### src/rtl/mem_access.sv
// MEM stage: issues data-memory requests for loads/stores and
// registers the MEM/WB bundle.
//
// Ports:
//   clk_i, rst_i         clock, async active-low reset
//   WB_i, ALUOut_i,      EX/MEM bundle: wb ctrl, alu result/address,
//   wdata_i, rd_i        store data, destination register
//   MemRead_i/Write_i    load / store request
//   mem_req_o, mem_we_o, external memory request, write enable,
//   mem_addr_o,          address and store data (held while waiting)
//   mem_wdata_o
//   mem_ack_i,           one-cycle completion pulse with read data
//   mem_rdata_i
//   stall_o              freeze upstream stages this cycle
//   err_o                one-cycle pulse: misaligned access or timeout
//   WB_o, MemData_o,     registered MEM/WB bundle
//   ALUOut_o, rd_o
module mem_access #(
  parameter int unsigned TIMEOUT_CYC = 255
) (
  input  logic        clk_i,
  input  logic        rst_i,
  input  logic [1:0]  WB_i,
  input  logic [31:0] ALUOut_i,
  input  logic [31:0] wdata_i,
  input  logic [4:0]  rd_i,
  input  logic        MemRead_i,
  input  logic        MemWrite_i,
  output logic        mem_req_o,
  output logic        mem_we_o,
  output logic [31:0] mem_addr_o,
  output logic [31:0] mem_wdata_o,
  input  logic        mem_ack_i,
  input  logic [31:0] mem_rdata_i,
  output logic        stall_o,
  output logic        err_o,
  output logic [1:0]  WB_o,
  output logic [31:0] MemData_o,
  output logic [31:0] ALUOut_o,
  output logic [4:0]  rd_o
);

  typedef enum logic {
    S_IDLE,
    S_WAIT
  } state_t;

  // Last wait-counter value before the access is abandoned.
  localparam logic [7:0] LAST_CNT = 8'(TIMEOUT_CYC - 1);

  state_t      state_q, state_d;
  logic [7:0]  cnt_q, cnt_d;

  // Access latched on entry to WAIT.
  logic [31:0] addr_q, addr_d;
  logic [31:0] wdata_q, wdata_d;
  logic        we_q, we_d;
  logic [1:0]  lwb_q, lwb_d;
  logic [4:0]  lrd_q, lrd_d;

  logic        err_q, err_d;
  logic [1:0]  wb_d;
  logic [31:0] alu_d;
  logic [4:0]  rd_d;
  logic [31:0] md_d;
  logic        stall;

  logic        access;
  logic        misal;

  assign access = MemRead_i | MemWrite_i;
  assign misal  = |ALUOut_i[1:0];

  always_comb begin
    state_d = state_q;
    cnt_d   = cnt_q;
    addr_d  = addr_q;
    wdata_d = wdata_q;
    we_d    = we_q;
    lwb_d   = lwb_q;
    lrd_d   = lrd_q;
    err_d   = 1'b0;
    wb_d    = WB_o;
    alu_d   = ALUOut_o;
    rd_d    = rd_o;
    md_d    = MemData_o;
    stall   = 1'b0;
    unique case (state_q)
      S_IDLE: begin
        if (!access) begin
          wb_d  = WB_i;
          alu_d = ALUOut_i;
          rd_d  = rd_i;
        end else if (misal) begin
          // Drop the access: kill writeback, flag error next cycle.
          wb_d  = 2'b00;
          alu_d = ALUOut_i;
          rd_d  = rd_i;
          err_d = 1'b1;
        end else begin
          stall   = 1'b1;
          state_d = S_WAIT;
          cnt_d   = 8'd0;
          addr_d  = ALUOut_i;
          wdata_d = wdata_i;
          we_d    = MemWrite_i;
          lwb_d   = WB_i;
          lrd_d   = rd_i;
          wb_d    = 2'b00;
        end
      end
      S_WAIT: begin
        wb_d = 2'b00;
        if (mem_ack_i) begin
          state_d = S_IDLE;
          cnt_d   = 8'd0;
          wb_d    = lwb_q;
          alu_d   = addr_q;
          rd_d    = lrd_q;
          if (!we_q) begin
            md_d = mem_rdata_i;
          end
        end else if (cnt_q == LAST_CNT) begin
          // Give up: release the pipeline, retire a bubble.
          state_d = S_IDLE;
          cnt_d   = 8'd0;
          err_d   = 1'b1;
        end else begin
          stall = 1'b1;
          cnt_d = cnt_q + 8'd1;
        end
      end
      default: begin
        state_d = S_IDLE;
      end
    endcase
  end

  always_ff @(posedge clk_i or negedge rst_i) begin
    if (!rst_i) begin
      state_q   <= S_IDLE;
      cnt_q     <= 8'd0;
      addr_q    <= 32'd0;
      wdata_q   <= 32'd0;
      we_q      <= 1'b0;
      lwb_q     <= 2'b00;
      lrd_q     <= 5'd0;
      err_q     <= 1'b0;
      WB_o      <= 2'b00;
      ALUOut_o  <= 32'd0;
      rd_o      <= 5'd0;
      MemData_o <= 32'd0;
    end else begin
      state_q   <= state_d;
      cnt_q     <= cnt_d;
      addr_q    <= addr_d;
      wdata_q   <= wdata_d;
      we_q      <= we_d;
      lwb_q     <= lwb_d;
      lrd_q     <= lrd_d;
      err_q     <= err_d;
      WB_o      <= wb_d;
      ALUOut_o  <= alu_d;
      rd_o      <= rd_d;
      MemData_o <= md_d;
    end
  end

  // Request follows state, so an async reset drops it at once.
  assign mem_req_o   = (state_q == S_WAIT);
  assign mem_we_o    = mem_req_o & we_q;
  assign mem_addr_o  = addr_q;
  assign mem_wdata_o = wdata_q;
  // Stall is combinational from inputs; mask it while in reset.
  assign stall_o     = rst_i & stall;
  assign err_o       = err_q;

endmodule

### config.mk
export PLATFORM = ihp-sg13g2
export DESIGN_NAME = mem_access
export DESIGN_NICKNAME = d
export VERILOG_FILES = /design/src/rtl/mem_access.sv
export SDC_FILE = /design/constraint.sdc
export NUM_CORES = 1
export LEC_CHECK = 0
export BUFFER_PORTS_ARGS = -buffer_cell sg13g2_buf_2
export CORE_UTILIZATION = 31
export DETAILED_ROUTE_END_ITERATION = 12
export GPL_ROUTABILITY_DRIVEN = 0
export GPL_TIMING_DRIVEN = 0
export PLACE_DENSITY = 0.52
export SLEW_MARGIN = 5
export SYNTH_ARGS = -nofsm -noshare
export SYNTH_HDL_FRONTEND = slang
export SYNTH_SLANG_ARGS = --single-unit
### constraint.sdc
create_clock -name clk_i -period 1.45 [get_ports clk_i]
set_clock_uncertainty 0.1 [all_clocks]
set_input_delay 0.29 -clock clk_i [delete_from_list [all_inputs] [get_ports clk_i]]
set_output_delay 0.29 -clock clk_i [all_outputs]
set_load 0.01 [all_outputs]
==> results of run 1 <==
-- cells by family after synthesis --
logic type	count (synthesis)	share of synthesized area
XOR/XNOR	1	0.00125
multiplexers	176	0.276
AO/OA/AOI/OAI	20	0.0169
buffers and inverters	24	0.0273
flip-flops	153	0.647
AND/OR/NAND/NOR	35	0.0315
-- through the flow --
stage	setup WS, ns	util
after floorplan	0.250	-
after global placement	-1.18	0.379
after detailed placement	-0.532	0.389
after CTS	-0.184	0.465
after global routing	-0.220	0.477
final	-0.127	0.477
-- repair_timing --
action                                  in CTS  in global routing
hold buffers                                67                 10
endpoints found under the hold margin       68                 10
resized for setup                           31                 24
pin swaps                                    3                  3
setup buffers                                5                 10
endpoints found under the setup margin     123                 86
-- final timing paths --
path                               start         endpoint  slack [ns]  cells after the start
hold / removal               wdata_i[14]  mem_wdata_o[14]        0.02                      2
hold reg to reg            mem_addr_o[0]    mem_addr_o[0]        0.19                      1
min in group asynchronous          rst_i         cnt_q[5]        0.19                      2
max in group asynchronous          rst_i  mem_wdata_o[15]        0.40                      5
setup reg to reg               mem_req_o      ALUOut_o[9]        0.08                      8
setup / recovery                cnt_q[3]          stall_o       -0.13                      5
-- layer usage --
layer | vias up | wire, um
Metal1 | 2488 | -
Metal2 | 2178 | 14300
Metal3 | 24 | 14400
Metal4 | 0 | 84
Metal5 | - | 0
-- power groups by stage --
stage / clock network [mW] / logic [mW] / registers [mW]
6_report: 4.73 / 2.57 / 7.52
5_1_grt: 5.01 / 2.77 / 7.62
4_1_cts: 4.80 / 2.52 / 7.53
3_5_place_dp: 0 / 2.36 / 7.56
3_3_place_gp: 0 / 2.31 / 7.55
2_1_floorplan: 0 / 0.913 / 7.70
-- registers in the layout, summed over array words and instances, names as in the netlist --
| register | flops |
|---|---|
| ALUOut_o | 32 |
| MemData_o | 32 |
| mem_addr_o | 32 |
| mem_wdata_o | 32 |
| cnt_q | 8 |
| lrd_q | 5 |
| rd_o | 5 |
| WB_o | 2 |
| lwb_q | 2 |
| err_o | 1 |
| mem_req_o | 1 |
| we_q | 1 |
-- cells in the final DEF, fill, tap and decap left out, drive strengths merged, types with 4 or more instances in the layout --
master and count:
buf 381, mux2 176, dfrbpq 153, dlygate4sd3 77, o21ai 10, inv 9
a21oi 9, or3 8, nor2 5, nand2 4, nand3 4
-- area by class of cell --
type,instances,area (um^2)
Buffer,22,385
Clock buffer,49,1500
Clock inverter,7,38.1
Fill cell,1981,19100
Inverter,2,10.9
Multi-Input combinational cell,232,3780
Sequential cell,153,7500
Timing Repair Buffer,387,4180
-- worst reg2reg max path, delay by kind of cell, from the launching register on --
family,cells,stage delay (ns)
mux,1,0.19
simple gates,2,0.20
flops,1,0.20
buf+inv,5,0.56
==> out/summary.md, run 1 <==
The run finished, with violations left. The final reports fail on fanout limit, setup timing. Setup TNS: -0.164 ns.

The tools report the routed via count as 4690. The tools report the capturing element type of the critical path as an output pin. Dominant cell type by area after synthesis: sg13g2_dfrbpq_1. The tools report the headroom to the max-slew limit as 0.898. For the final hold violation count, the log shows 0. Dividing the detail-routed wire length by the instance count gives 33.9 um. The final cycle utilization of the critical path was 1.09. Metal4 usage: 0. Starting density of the core: 0.318.

The run gives 0.319 as the clock power share. The clock buffer count from CTS is 49. In this run, distinct cell masters in the synthesized netlist total 25. The mapped netlist covers 11600 um^2.

Measured along the y axis, the die boundary spans 228 um. The number of vias per cell works out to 5.50. 0 antenna diodes ended up in the layout. The synthesized flop and latch total is 153. Clock latency of the later-clocked register in the worst-skew pair: 0.37 ns. The min-delay analysis places its worst path in the category input pin to flip-flop. For the initial antenna violation count, the log shows 0. The area growth from synthesis to layout was 50.2%. The number of max-fanout violations in the final report is 1, and the arrival time reported for the critical path endpoint is 1.19 ns.

The average instance in the mapped netlist occupies 28.3 um^2. In this run the static leakage power is 1370 nW. The run gives 0.0727 as the global router's overall resource usage. The die width is 228 um.

The layer flagged by global routing as most heavily used is Metal2. The switching component of the power was 2.88 mW. The detailed router finished its first iteration with 177 violations. After routing the design area is 17400 um^2.

The number of nets in the synthesized netlist came out at 517. TritonCTS built the clock tree. In this run the core area contains 50 standard-cell rows.

In this run the standard cell core region covers 36500 um^2. Ratio of cells with drive above 1 in the final layout: 0.413. Sorting the synthesized cells by how often they occur yields sg13g2_mux2_1 (176), sg13g2_dfrbpq_1 (153), sg13g2_buf_4 (10), sg13g2_o21ai_1 (10). The critical path goes through and4_2, nand4_1, a21o_1, and2_1, buf_2.

The floorplan step defined a die boundary enclosing 52100 um^2. Setup repair after global routing could not meet its margin everywhere. Counting every instance in the synthesized netlist gives 409. Global routing finished with a remaining overflow of 0. The worst voltage drop across the vdd grid is 0.0115 V, and the cell internal power dissipation is 11.9 mW. The final HPWL from detailed placement is 22300 um, and the slew of the pin with the lowest slew margin is 0.256 ns. Via count of the first global-routing pass: 5346. Timing would allow up to 634 MHz. In this run the tool buffered the top-level ports with 246 buffer cells.

The tools report the clock tree root driver cell as sg13g2_buf_8. The startpoint kind of the worst setup timing path is a flip-flop. Once detail routing completed, the nets flagged for antenna violations numbered 0. The run gives 0.131 as the global-route track usage on Metal3. In this run the power density over the cells is 852 nW/um^2. Once layout is complete, the cells apart from fillers number 852. The portion of synthesized cell area occupied by the leading cell type was 0.647; the worst hold slack was 0.0202 ns. Setup violations remaining at the end of the flow were counted as 2. Pin placement for this block handled 247 I/O pins. The run gives 28800 um as the wire length after detailed routing. Among all stages on the critical path, the largest delay is contributed by sg13g2_dfrbpq_2.

After detailed placement, the total cell area comes to 14200 um^2. Wire length of the first global-routing pass: 41900 um. The fraction of Metal2 tracks used by global routing is 0.162.

The run gives 0 as the max-slew violation count. The run gives 0.647 as the proportion of synthesized chip area in sequential cells. The tools report the worst-case setup margin in the final layout as -0.127 ns. Most frequently used cell type in the post-synthesis netlist: sg13g2_mux2_1. Entering global routing, the biggest net connects 17 pins. For the sequential share of power, the log shows 0.507.

Across the placement rows, the number of tap cells is 0. The number of buffers and inverters on the critical path was 1; the time the final worst path needs with I/O delays and setup was 1.58 ns. The critical path is of the flip-flop to output pin type. Critical path data required time: 1.06 ns. The run gives 14.8 mW as the final total power. For the final layout net count, the log shows 955.

The clock passes through at most 3 buffers. Among all flip-flop cells after synthesis, the most frequent one is sg13g2_dfrbpq_1. The H-tree was split into 5 levels.

The tools report the number of sinks handled by clock tree synthesis as 153. The fraction of power spent switching nets came out at 0.194. The tools report the combinational share of power as 0.173.

Across the run, the number of max-cap violations was 0. The peak per-stage delay on the critical path is 0.20 ns. The clock edge transition at the registers on the reported setup and hold paths is 0.02 ns, and the number of cells in the design after placement is 705.

Along the worst path, the maximum fanout reaches 4. Yosys attributes the largest share of cell area to sg13g2_dfrbpq_1 (65%), sg13g2_mux2_1 (28%), sg13g2_buf_4 (1.3%). The first detailed-routing pass took 4 iterations. The cell family contributing the most delay on the critical path is simple AND/OR/NAND/NOR gates. The number of warning messages in the yosys log was 1. The residual DRC count is 0.
Note: power is estimated with default switching activity, not from simulation.
==> run 2, diff against run 1 <==
--- a/config.mk
+++ b/config.mk
@@ -7,9 +7,11 @@
 export LEC_CHECK = 0
 export BUFFER_PORTS_ARGS = -buffer_cell sg13g2_buf_2
 export CORE_UTILIZATION = 31
+export CTS_CLUSTER_SIZE = 7
 export DETAILED_ROUTE_END_ITERATION = 12
 export GPL_ROUTABILITY_DRIVEN = 0
 export GPL_TIMING_DRIVEN = 0
+export MAX_ROUTING_LAYER = Metal4
 export PLACE_DENSITY = 0.52
 export SLEW_MARGIN = 5
 export SYNTH_ARGS = -nofsm -noshare
==> run 2 against run 1 <==
Worst hold slack about the same. Die area unchanged. Global-route usage rose by 2.8 points. Register-to-register slack about the same. Critical endpoint unchanged. Largest cell class unchanged. Sequential share of layout area about the same. Core utilization about the same. The run still ends with fanout limit, setup timing unresolved. First-iteration DRC count down 25%. Power hardly changed. Non-clock buffer count up 2. Critical path depth is the same. Via count is 0.13% lower. Flip-flop and latch count unchanged.
==> out/summary.md, run 2 (synthesis results as in run 1) <==
The flow ran to the end, but the final reports show violations. The checks that failed: fanout limit, setup timing. The routed length per placed instance works out to 34.0 um (+0.49%). The critical path data required time came out at 1.06 ns (about the same). STA classifies the critical path endpoint as an output pin. The count of buffers inserted at the top-level ports came out at 246 (unchanged). The final hold violation count is 0 (unchanged). The total number of H-tree levels came out at 5 (unchanged). The logs give 0 (unchanged) for the residual DRC count and 22300 um (unchanged) for the final HPWL from detailed placement. TritonCTS built the clock tree. The logs give 11.9 mW (about the same) for the cell internal power dissipation and 247 (unchanged) for the number of top-level pins. The slew of the pin with the lowest slew margin came out at 0.259 ns (+0.00277 ns). The number of violations reported at the end of detailed-routing iteration 0 was 132 (-25%); the number of diodes added for antenna fixing was 0 (unchanged). The worst voltage drop across the vdd grid is 0.0115 V (about the same), and the routed via count is 4684 (-0.13%). The worst-case setup margin in the final layout came out at -0.122 ns (+0.00504 ns).

The arrival time reported for the critical path endpoint came out at 1.18 ns (about the same). The number of nets with antenna violations after detailed routing is 0 (unchanged), and the headroom to the max-slew limit is 0.897 (-0.00110). The max-capacitance violation count is 0 (unchanged), and the global-route congestion overflow total is 0 (unchanged). The number of max-fanout violations in the final report is 1 (unchanged), and the maximum fanout count along the critical path is 4 (unchanged). The library cells used most frequently in the layout, excluding fill and tap cells, are sg13g2_buf_2 (263), sg13g2_mux2_1 (176), sg13g2_dfrbpq_1 (149). The die extent in y was 228 um (unchanged). The number of cell rows came out at 50 (unchanged).

The detailed router used layers up to and including Metal4. The final layout net count came out at 957 (+0.21%). Most common library cell in the layout ignoring fill and taps: sg13g2_buf_2. The count of inserted tapcells was 0 (unchanged); the area growth from synthesis to layout was 50.1% (about the same). The cell leakage power is 1370 nW (about the same). The max-slew violation count was 0 (unchanged). The worst setup path is of the flip-flop to output pin kind.

The global router's overall resource usage was 0.100 (+0.0277). The tools report the startpoint kind of the worst setup timing path as a flip-flop. The run gives 14.8 mW (about the same) as the final total power.

The root buffer cell chosen for the clock tree is sg13g2_buf_8. The detailed-routed wire length on Metal3 is 14400 um (about the same), and the time the final worst path needs with I/O delays and setup is 1.57 ns (-0.00504 ns). The tools report the initial antenna violation count as 0 (unchanged). The area enclosed by the die boundary came out at 52100 um^2 (unchanged).

Number of sinks handled by clock tree synthesis: 153 (unchanged). The logs give 5369 (+0.43%) for the via count of the first global-routing pass and 2 (unchanged) for the total setup violations reported at the end of the flow. Sequential share of power: 0.507 (about the same). The starting density of the core came out at 0.318 (unchanged). The die width was 228 um (unchanged). The logs give 4 (unchanged) for the number of iterations in the first detailed-routing pass and 0.319 (about the same) for the clock power share. For the number of buffers on the longest clock path, the log shows 3 (unchanged).

The tools report the wire length after detailed routing as 29100 um (+0.73%). Setup repair after global routing could not meet its margin everywhere. The number of vias per cell is 5.48 (-0.36%), and the pin count of the biggest net entering global routing is 17 (unchanged). The tools report the clock buffer count from CTS as 49 (unchanged). The clock latency of the later-clocked register in the worst-skew pair is 0.37 ns (about the same), and the area of the placeable core is 36500 um^2 (unchanged). The tools report the switching component of the power as 2.88 mW (+0.27%).

The routed length on Metal4 is 91 um (+8.3%), and the clock edge transition at the registers on the reported setup and hold paths is 0.02 ns (about the same). The ratio of cells with drive above 1 in the final layout was 0.412 (-0.000968). The total power divided by cell area was 853 nW/um^2 (about the same). For the combinational share of power, the log shows 0.173 (about the same). Wire length on Metal2: 14500 um (+1.4%). The final cycle utilization of the critical path works out to 1.08 (-0.00347).

The fraction of power spent switching nets came out at 0.195 (+0.000485). The wire length of the first global-routing pass is 41900 um (+0.15%), and the timing-limited maximum frequency is 636 MHz (+0.32%). The run gives 1983 (+0.10%) as the count of fill cells added during filler insertion. The tightest min-delay check is of the input pin to flip-flop type. The run gives 0.477 (about the same) as the core utilization of the finished layout.
==> run 2: worst paths after layout <==
kind,from,end,slack (ns),cells after the start
setup / recovery,cnt_q[3],stall_o,-0.12,5
hold / removal,wdata_i[14],mem_wdata_o[14],0.02,2
setup reg to reg,mem_req_o,ALUOut_o[9],0.08,8
hold reg to reg,mem_addr_o[0],mem_addr_o[0],0.19,1
max in group asynchronous,rst_i,mem_addr_o[25],0.41,5
min in group asynchronous,rst_i,cnt_q[5],0.18,2
==> run 2: repair_timing <==
| item | CTS | global route |
|---|---|---|
| setup endpoints to repair | 123 | 77 |
| gates resized for setup | 31 | 22 |
| endpoints found under the hold margin | 68 | 10 |
| setup buffers | 5 | 12 |
| hold buffers | 67 | 10 |
| pin swaps | 3 | 3 |
| gates cloned | 0 | 0 |
==> run 2: power groups by stage <==
| stage | Clock [mW] | Combinational (mW) | Sequential, mW |
|---|---|---|---|
| 5_1_grt | 5.00 | 2.77 | 7.62 |
| 6_report | 4.73 | 2.57 | 7.52 |
| 3_3_place_gp | 0 | 2.31 | 7.55 |
| 2_1_floorplan | 0 | 0.913 | 7.70 |
| 4_1_cts | 4.80 | 2.52 | 7.53 |
| 3_5_place_dp | 0 | 2.36 | 7.56 |
==> run 2: metrics by stage <==
step	hold WS, ns	TNS (ns)	instances	cell area, um^2	setup slack (ns)
after floorplan	0.172	0	409	11600	0.250
after global placement	0.186	-154.04	655	13800	-1.18
after detailed placement	0.192	-46.07	705	14200	-0.532
after CTS	0.0000748	-0.308	833	17000	-0.184
after global routing	0.000298	-0.311	854	17400	-0.196
final	0.0201	-0.156	854	17400	-0.122
==> run 2: critical path, cell delays in order, from the launching register on <==
cell             delay, ns
sg13g2_dfrbpq_2       0.20
sg13g2_and4_2         0.19
sg13g2_nand4_1        0.12
sg13g2_a21o_1         0.15
sg13g2_and2_1         0.08
sg13g2_buf_2          0.08
==> run 2: area by class of cell <==
cell class | instances | area, um^2 | share of cell area
Inverter | 2 | 10.9 | 0.000626
Multi-Input combinational cell | 232 | 3780 | 0.217
Buffer | 22 | 385 | 0.0221
Clock buffer | 49 | 1500 | 0.0865
Timing Repair Buffer | 389 | 4170 | 0.240
Sequential cell | 153 | 7500 | 0.432
Clock inverter | 7 | 38.1 | 0.00219
==> run 2: per-layer routing <==
layer | global-route usage | up-vias
Metal1 | - | 2486
Metal2 | 0.162 | 2175
Metal3 | 0.131 | 23
Metal4 | 0 | 0
Metal5 | - | -
==> run 3, diff against run 2 <==
--- a/config.mk
+++ b/config.mk
@@ -6,13 +6,15 @@
 export NUM_CORES = 1
 export LEC_CHECK = 0
 export BUFFER_PORTS_ARGS = -buffer_cell sg13g2_buf_2
+export CELL_PAD_IN_SITES_DETAIL_PLACEMENT = 0
+export CELL_PAD_IN_SITES_GLOBAL_PLACEMENT = 1
 export CORE_UTILIZATION = 31
 export CTS_CLUSTER_SIZE = 7
 export DETAILED_ROUTE_END_ITERATION = 12
 export GPL_ROUTABILITY_DRIVEN = 0
 export GPL_TIMING_DRIVEN = 0
 export MAX_ROUTING_LAYER = Metal4
-export PLACE_DENSITY = 0.52
+export PLACE_DENSITY = 0.61
 export SLEW_MARGIN = 5
 export SYNTH_ARGS = -nofsm -noshare
 export SYNTH_HDL_FRONTEND = slang
==> run 3 against run 2 <==
Setup slack better by 0.0052 ns. Design area decreased by 2.1%. Maximum frequency grew 0.33%. Core utilization down 1.0 points. Sequential share of layout area is 0.94 points higher. Count of clock-buffer cells in the layout unchanged. Sequential power hardly changed. Power fell by 0.55%. Critical path type unchanged. First-iteration DRC count grew 39%. The run still ends with fanout limit, setup timing unresolved. Global-route usage decreased by 0.11 points. Largest power group unchanged.
==> out/summary.md, run 3 (synthesis results as in run 1) <==
The run finished, with violations left. The checks that failed: fanout limit, setup timing. The area of the placeable core is 36500 um^2 (unchanged), and the number of cell instances on the worst register-to-register path is 8 (unchanged).

The worst register-to-register path ends at ALUOut_o[28]. The routed length per placed instance works out to 34.2 um (+0.60%). The timing-limited maximum frequency was 638 MHz (+0.33%); the residual DRC count was 0 (unchanged). The headroom to the max-slew limit was 0.898 (+0.000925). The number of nets with antenna violations after detailed routing is 0 (unchanged), and the wire length of the first global-routing pass is 41700 um (-0.55%).

Worst min-delay path endpoint: mem_addr_o[13]. The worst-case setup margin in the final layout came out at -0.116 ns (+0.00523 ns). The setup TNS came out at -0.130 ns (+0.0259 ns). The tools report the number of max-fanout violations in the final report as 1 (unchanged). The worst voltage drop across the vdd grid is 0.0127 V (+10%).

The total setup violations reported at the end of the flow was 2 (unchanged); the number of vias per cell was 5.58 (+1.7%). Area enclosed by the die boundary: 52100 um^2 (unchanged). The number of diodes added for antenna fixing is 0 (unchanged). The total power divided by cell area was 866 nW/um^2 (+1.6%).

Setup repair after global routing could not meet its margin everywhere. For the final hold violation count, the log shows 0 (unchanged). The die width works out to 228 um (unchanged).

The library cells used most frequently in the layout, excluding fill and tap cells, are sg13g2_buf_2 (266), sg13g2_mux2_1 (176), sg13g2_dfrbpq_1 (147). The final instance count without filler cells is 835 (-2.2%), and the via count of the first global-routing pass is 5377 (+0.15%). The global-route congestion overflow total was 0 (unchanged). TritonCTS built the clock tree.

Final HPWL from detailed placement: 22300 um (about the same). In this run the critical register-to-register path is launched from mem_req_o. The number of buffers on the longest clock path came out at 3 (unchanged). For the initial antenna violation count, the log shows 0 (unchanged). For the number of violations reported at the end of detailed-routing iteration 0, the log shows 184 (+39%). The critical path is of the flip-flop to output pin type. The final cycle utilization of the critical path is 1.08 (-0.00361). The min-delay analysis places its worst path in the category input pin to flip-flop. The run gives 14100 um (-2.1%) as the detailed-routed wire length on Metal3. The most common library cell in the layout ignoring fill and taps was sg13g2_buf_2.

The worst hold path begins at ALUOut_i[13]. For the core utilization of the finished layout, the log shows 0.467 (-0.00995). For the number of sinks handled by clock tree synthesis, the log shows 153 (unchanged). The capturing element type of the critical path was an output pin. Cell leakage power: 1380 nW (+0.37%). The final total power is 14.7 mW (-0.55%). The arrival time reported for the critical path endpoint came out at 1.18 ns (about the same). The run gives 0.36 ns (about the same) as the clock latency of the later-clocked register in the worst-skew pair. The number of iterations in the first detailed-routing pass is 4 (unchanged). The number of cells on the worst hold path is 2 (unchanged), and the worst hold slack is 0.0237 ns (+0.00352 ns). The tools report the max-slew violation count as 0 (unchanged). The maximum fanout count along the critical path is 2 (-2), and the pin count of the biggest net entering global routing is 17 (unchanged). The wire length after detailed routing was 28600 um (-1.6%).

Final layout net count: 938 (-2.0%). The number of cell rows is 50 (unchanged). The count of buffers inserted at the top-level ports works out to 246 (unchanged). For the clock buffer count from CTS, the log shows 49 (unchanged).

The run gives 2042 (+3.0%) as the count of fill cells added during filler insertion. The number of cells in the design after placement is 705 (unchanged). The total number of H-tree levels came out at 5 (unchanged).

STA classifies the critical path startpoint as a flip-flop. Count of inserted tapcells: 0 (unchanged). The critical path data required time was 1.06 ns (about the same); the global router's overall resource usage was 0.0993 (-0.00105).

CTS placed an instance of sg13g2_buf_8 at the clock tree root. The clock edge transition at the registers on the reported setup and hold paths is 0.03 ns (about the same), and the time the final worst path needs with I/O delays and setup is 1.57 ns (-0.00523 ns). The slack of the worst reg-to-reg path is 0.07 ns (about the same). The slew of the pin with the lowest slew margin was 0.257 ns (-0.00232 ns); the routed via count was 4658 (-0.56%). The ratio of cells with drive above 1 in the final layout was 0.419 (+0.00698); the area growth from synthesis to layout was 47.0%. The tools report the wire length on Metal2 as 14400 um (-1.1%). The die extent in y is 228 um (unchanged). For the routed length on Metal4, the log shows 78 um (-14%). For the number of top-level pins, the log shows 247 (unchanged). The max-capacitance violation count is 0 (unchanged), and the starting density of the core is 0.318 (unchanged).
-- run 3: layout make-up --
type	instances	area, um^2	area share
buffer	21	350	0.0206
clock buffer	49	1500	0.0884
clock inverter	7	38.1	0.00224
inverter	2	10.9	0.000640
multi-input combinational	232	3770	0.221
sequential	153	7510	0.441
timing repair buffer	371	3840	0.226
-- run 3: worst max-delay path by stage --
stage,slack [ns],endpoint,start,cells past startpoint
final,-0.12,stall_o,cnt_q[4],5
after global routing,-0.20,stall_o,cnt_q[3],5
after CTS,-0.14,stall_o,mem_req_o,6
after detailed placement,-0.51,mem_wdata_o[31],MemWrite_i,8
after global placement,-1.23,stall_o,rst_i,3
after floorplan,0.25,stall_o,cnt_q[2],4
-- run 3: what timing repair did --
item	in CTS	in global routing
hold buffers	46	14
cloned	0	0
hold endpoints to repair	46	14
resized for setup	33	15
endpoints found under the setup margin	140	88
setup buffers	10	8
pin swaps	4	1
-- run 3: critical path, cell delays in order, from the launching register on --
cell and delay [ns]:
sg13g2_dfrbpq_2 0.19, sg13g2_and4_2 0.18, sg13g2_nand4_1 0.12, sg13g2_a21o_1 0.15, sg13g2_and2_1 0.08, sg13g2_buf_2 0.08
-- run 3: metal layers --
layer	vias up	share of wire	GRT usage
Metal5	-	0	-
Metal4	0	0.0027	0
Metal3	18	0.49	0.127
Metal2	2194	0.50	0.164
Metal1	2446	-	-
-- run 3: stage by stage --
step | worst slack [ns] | area (um^2)
2_1_floorplan | 0.250 | 11600
4_1_cts | -0.145 | 16700
5_1_grt | -0.204 | 17000
6_report | -0.116 | 17000
3_3_place_gp | -1.23 | 13800
3_5_place_dp | -0.507 | 14200
-- run 3: power by group --
| group | internal [mW] | switching (mW) |
|---|---|---|
| sequential | 7.13 | 0.401 |
| clock | 3.28 | 1.44 |
| combinational | 1.47 | 1.02 |
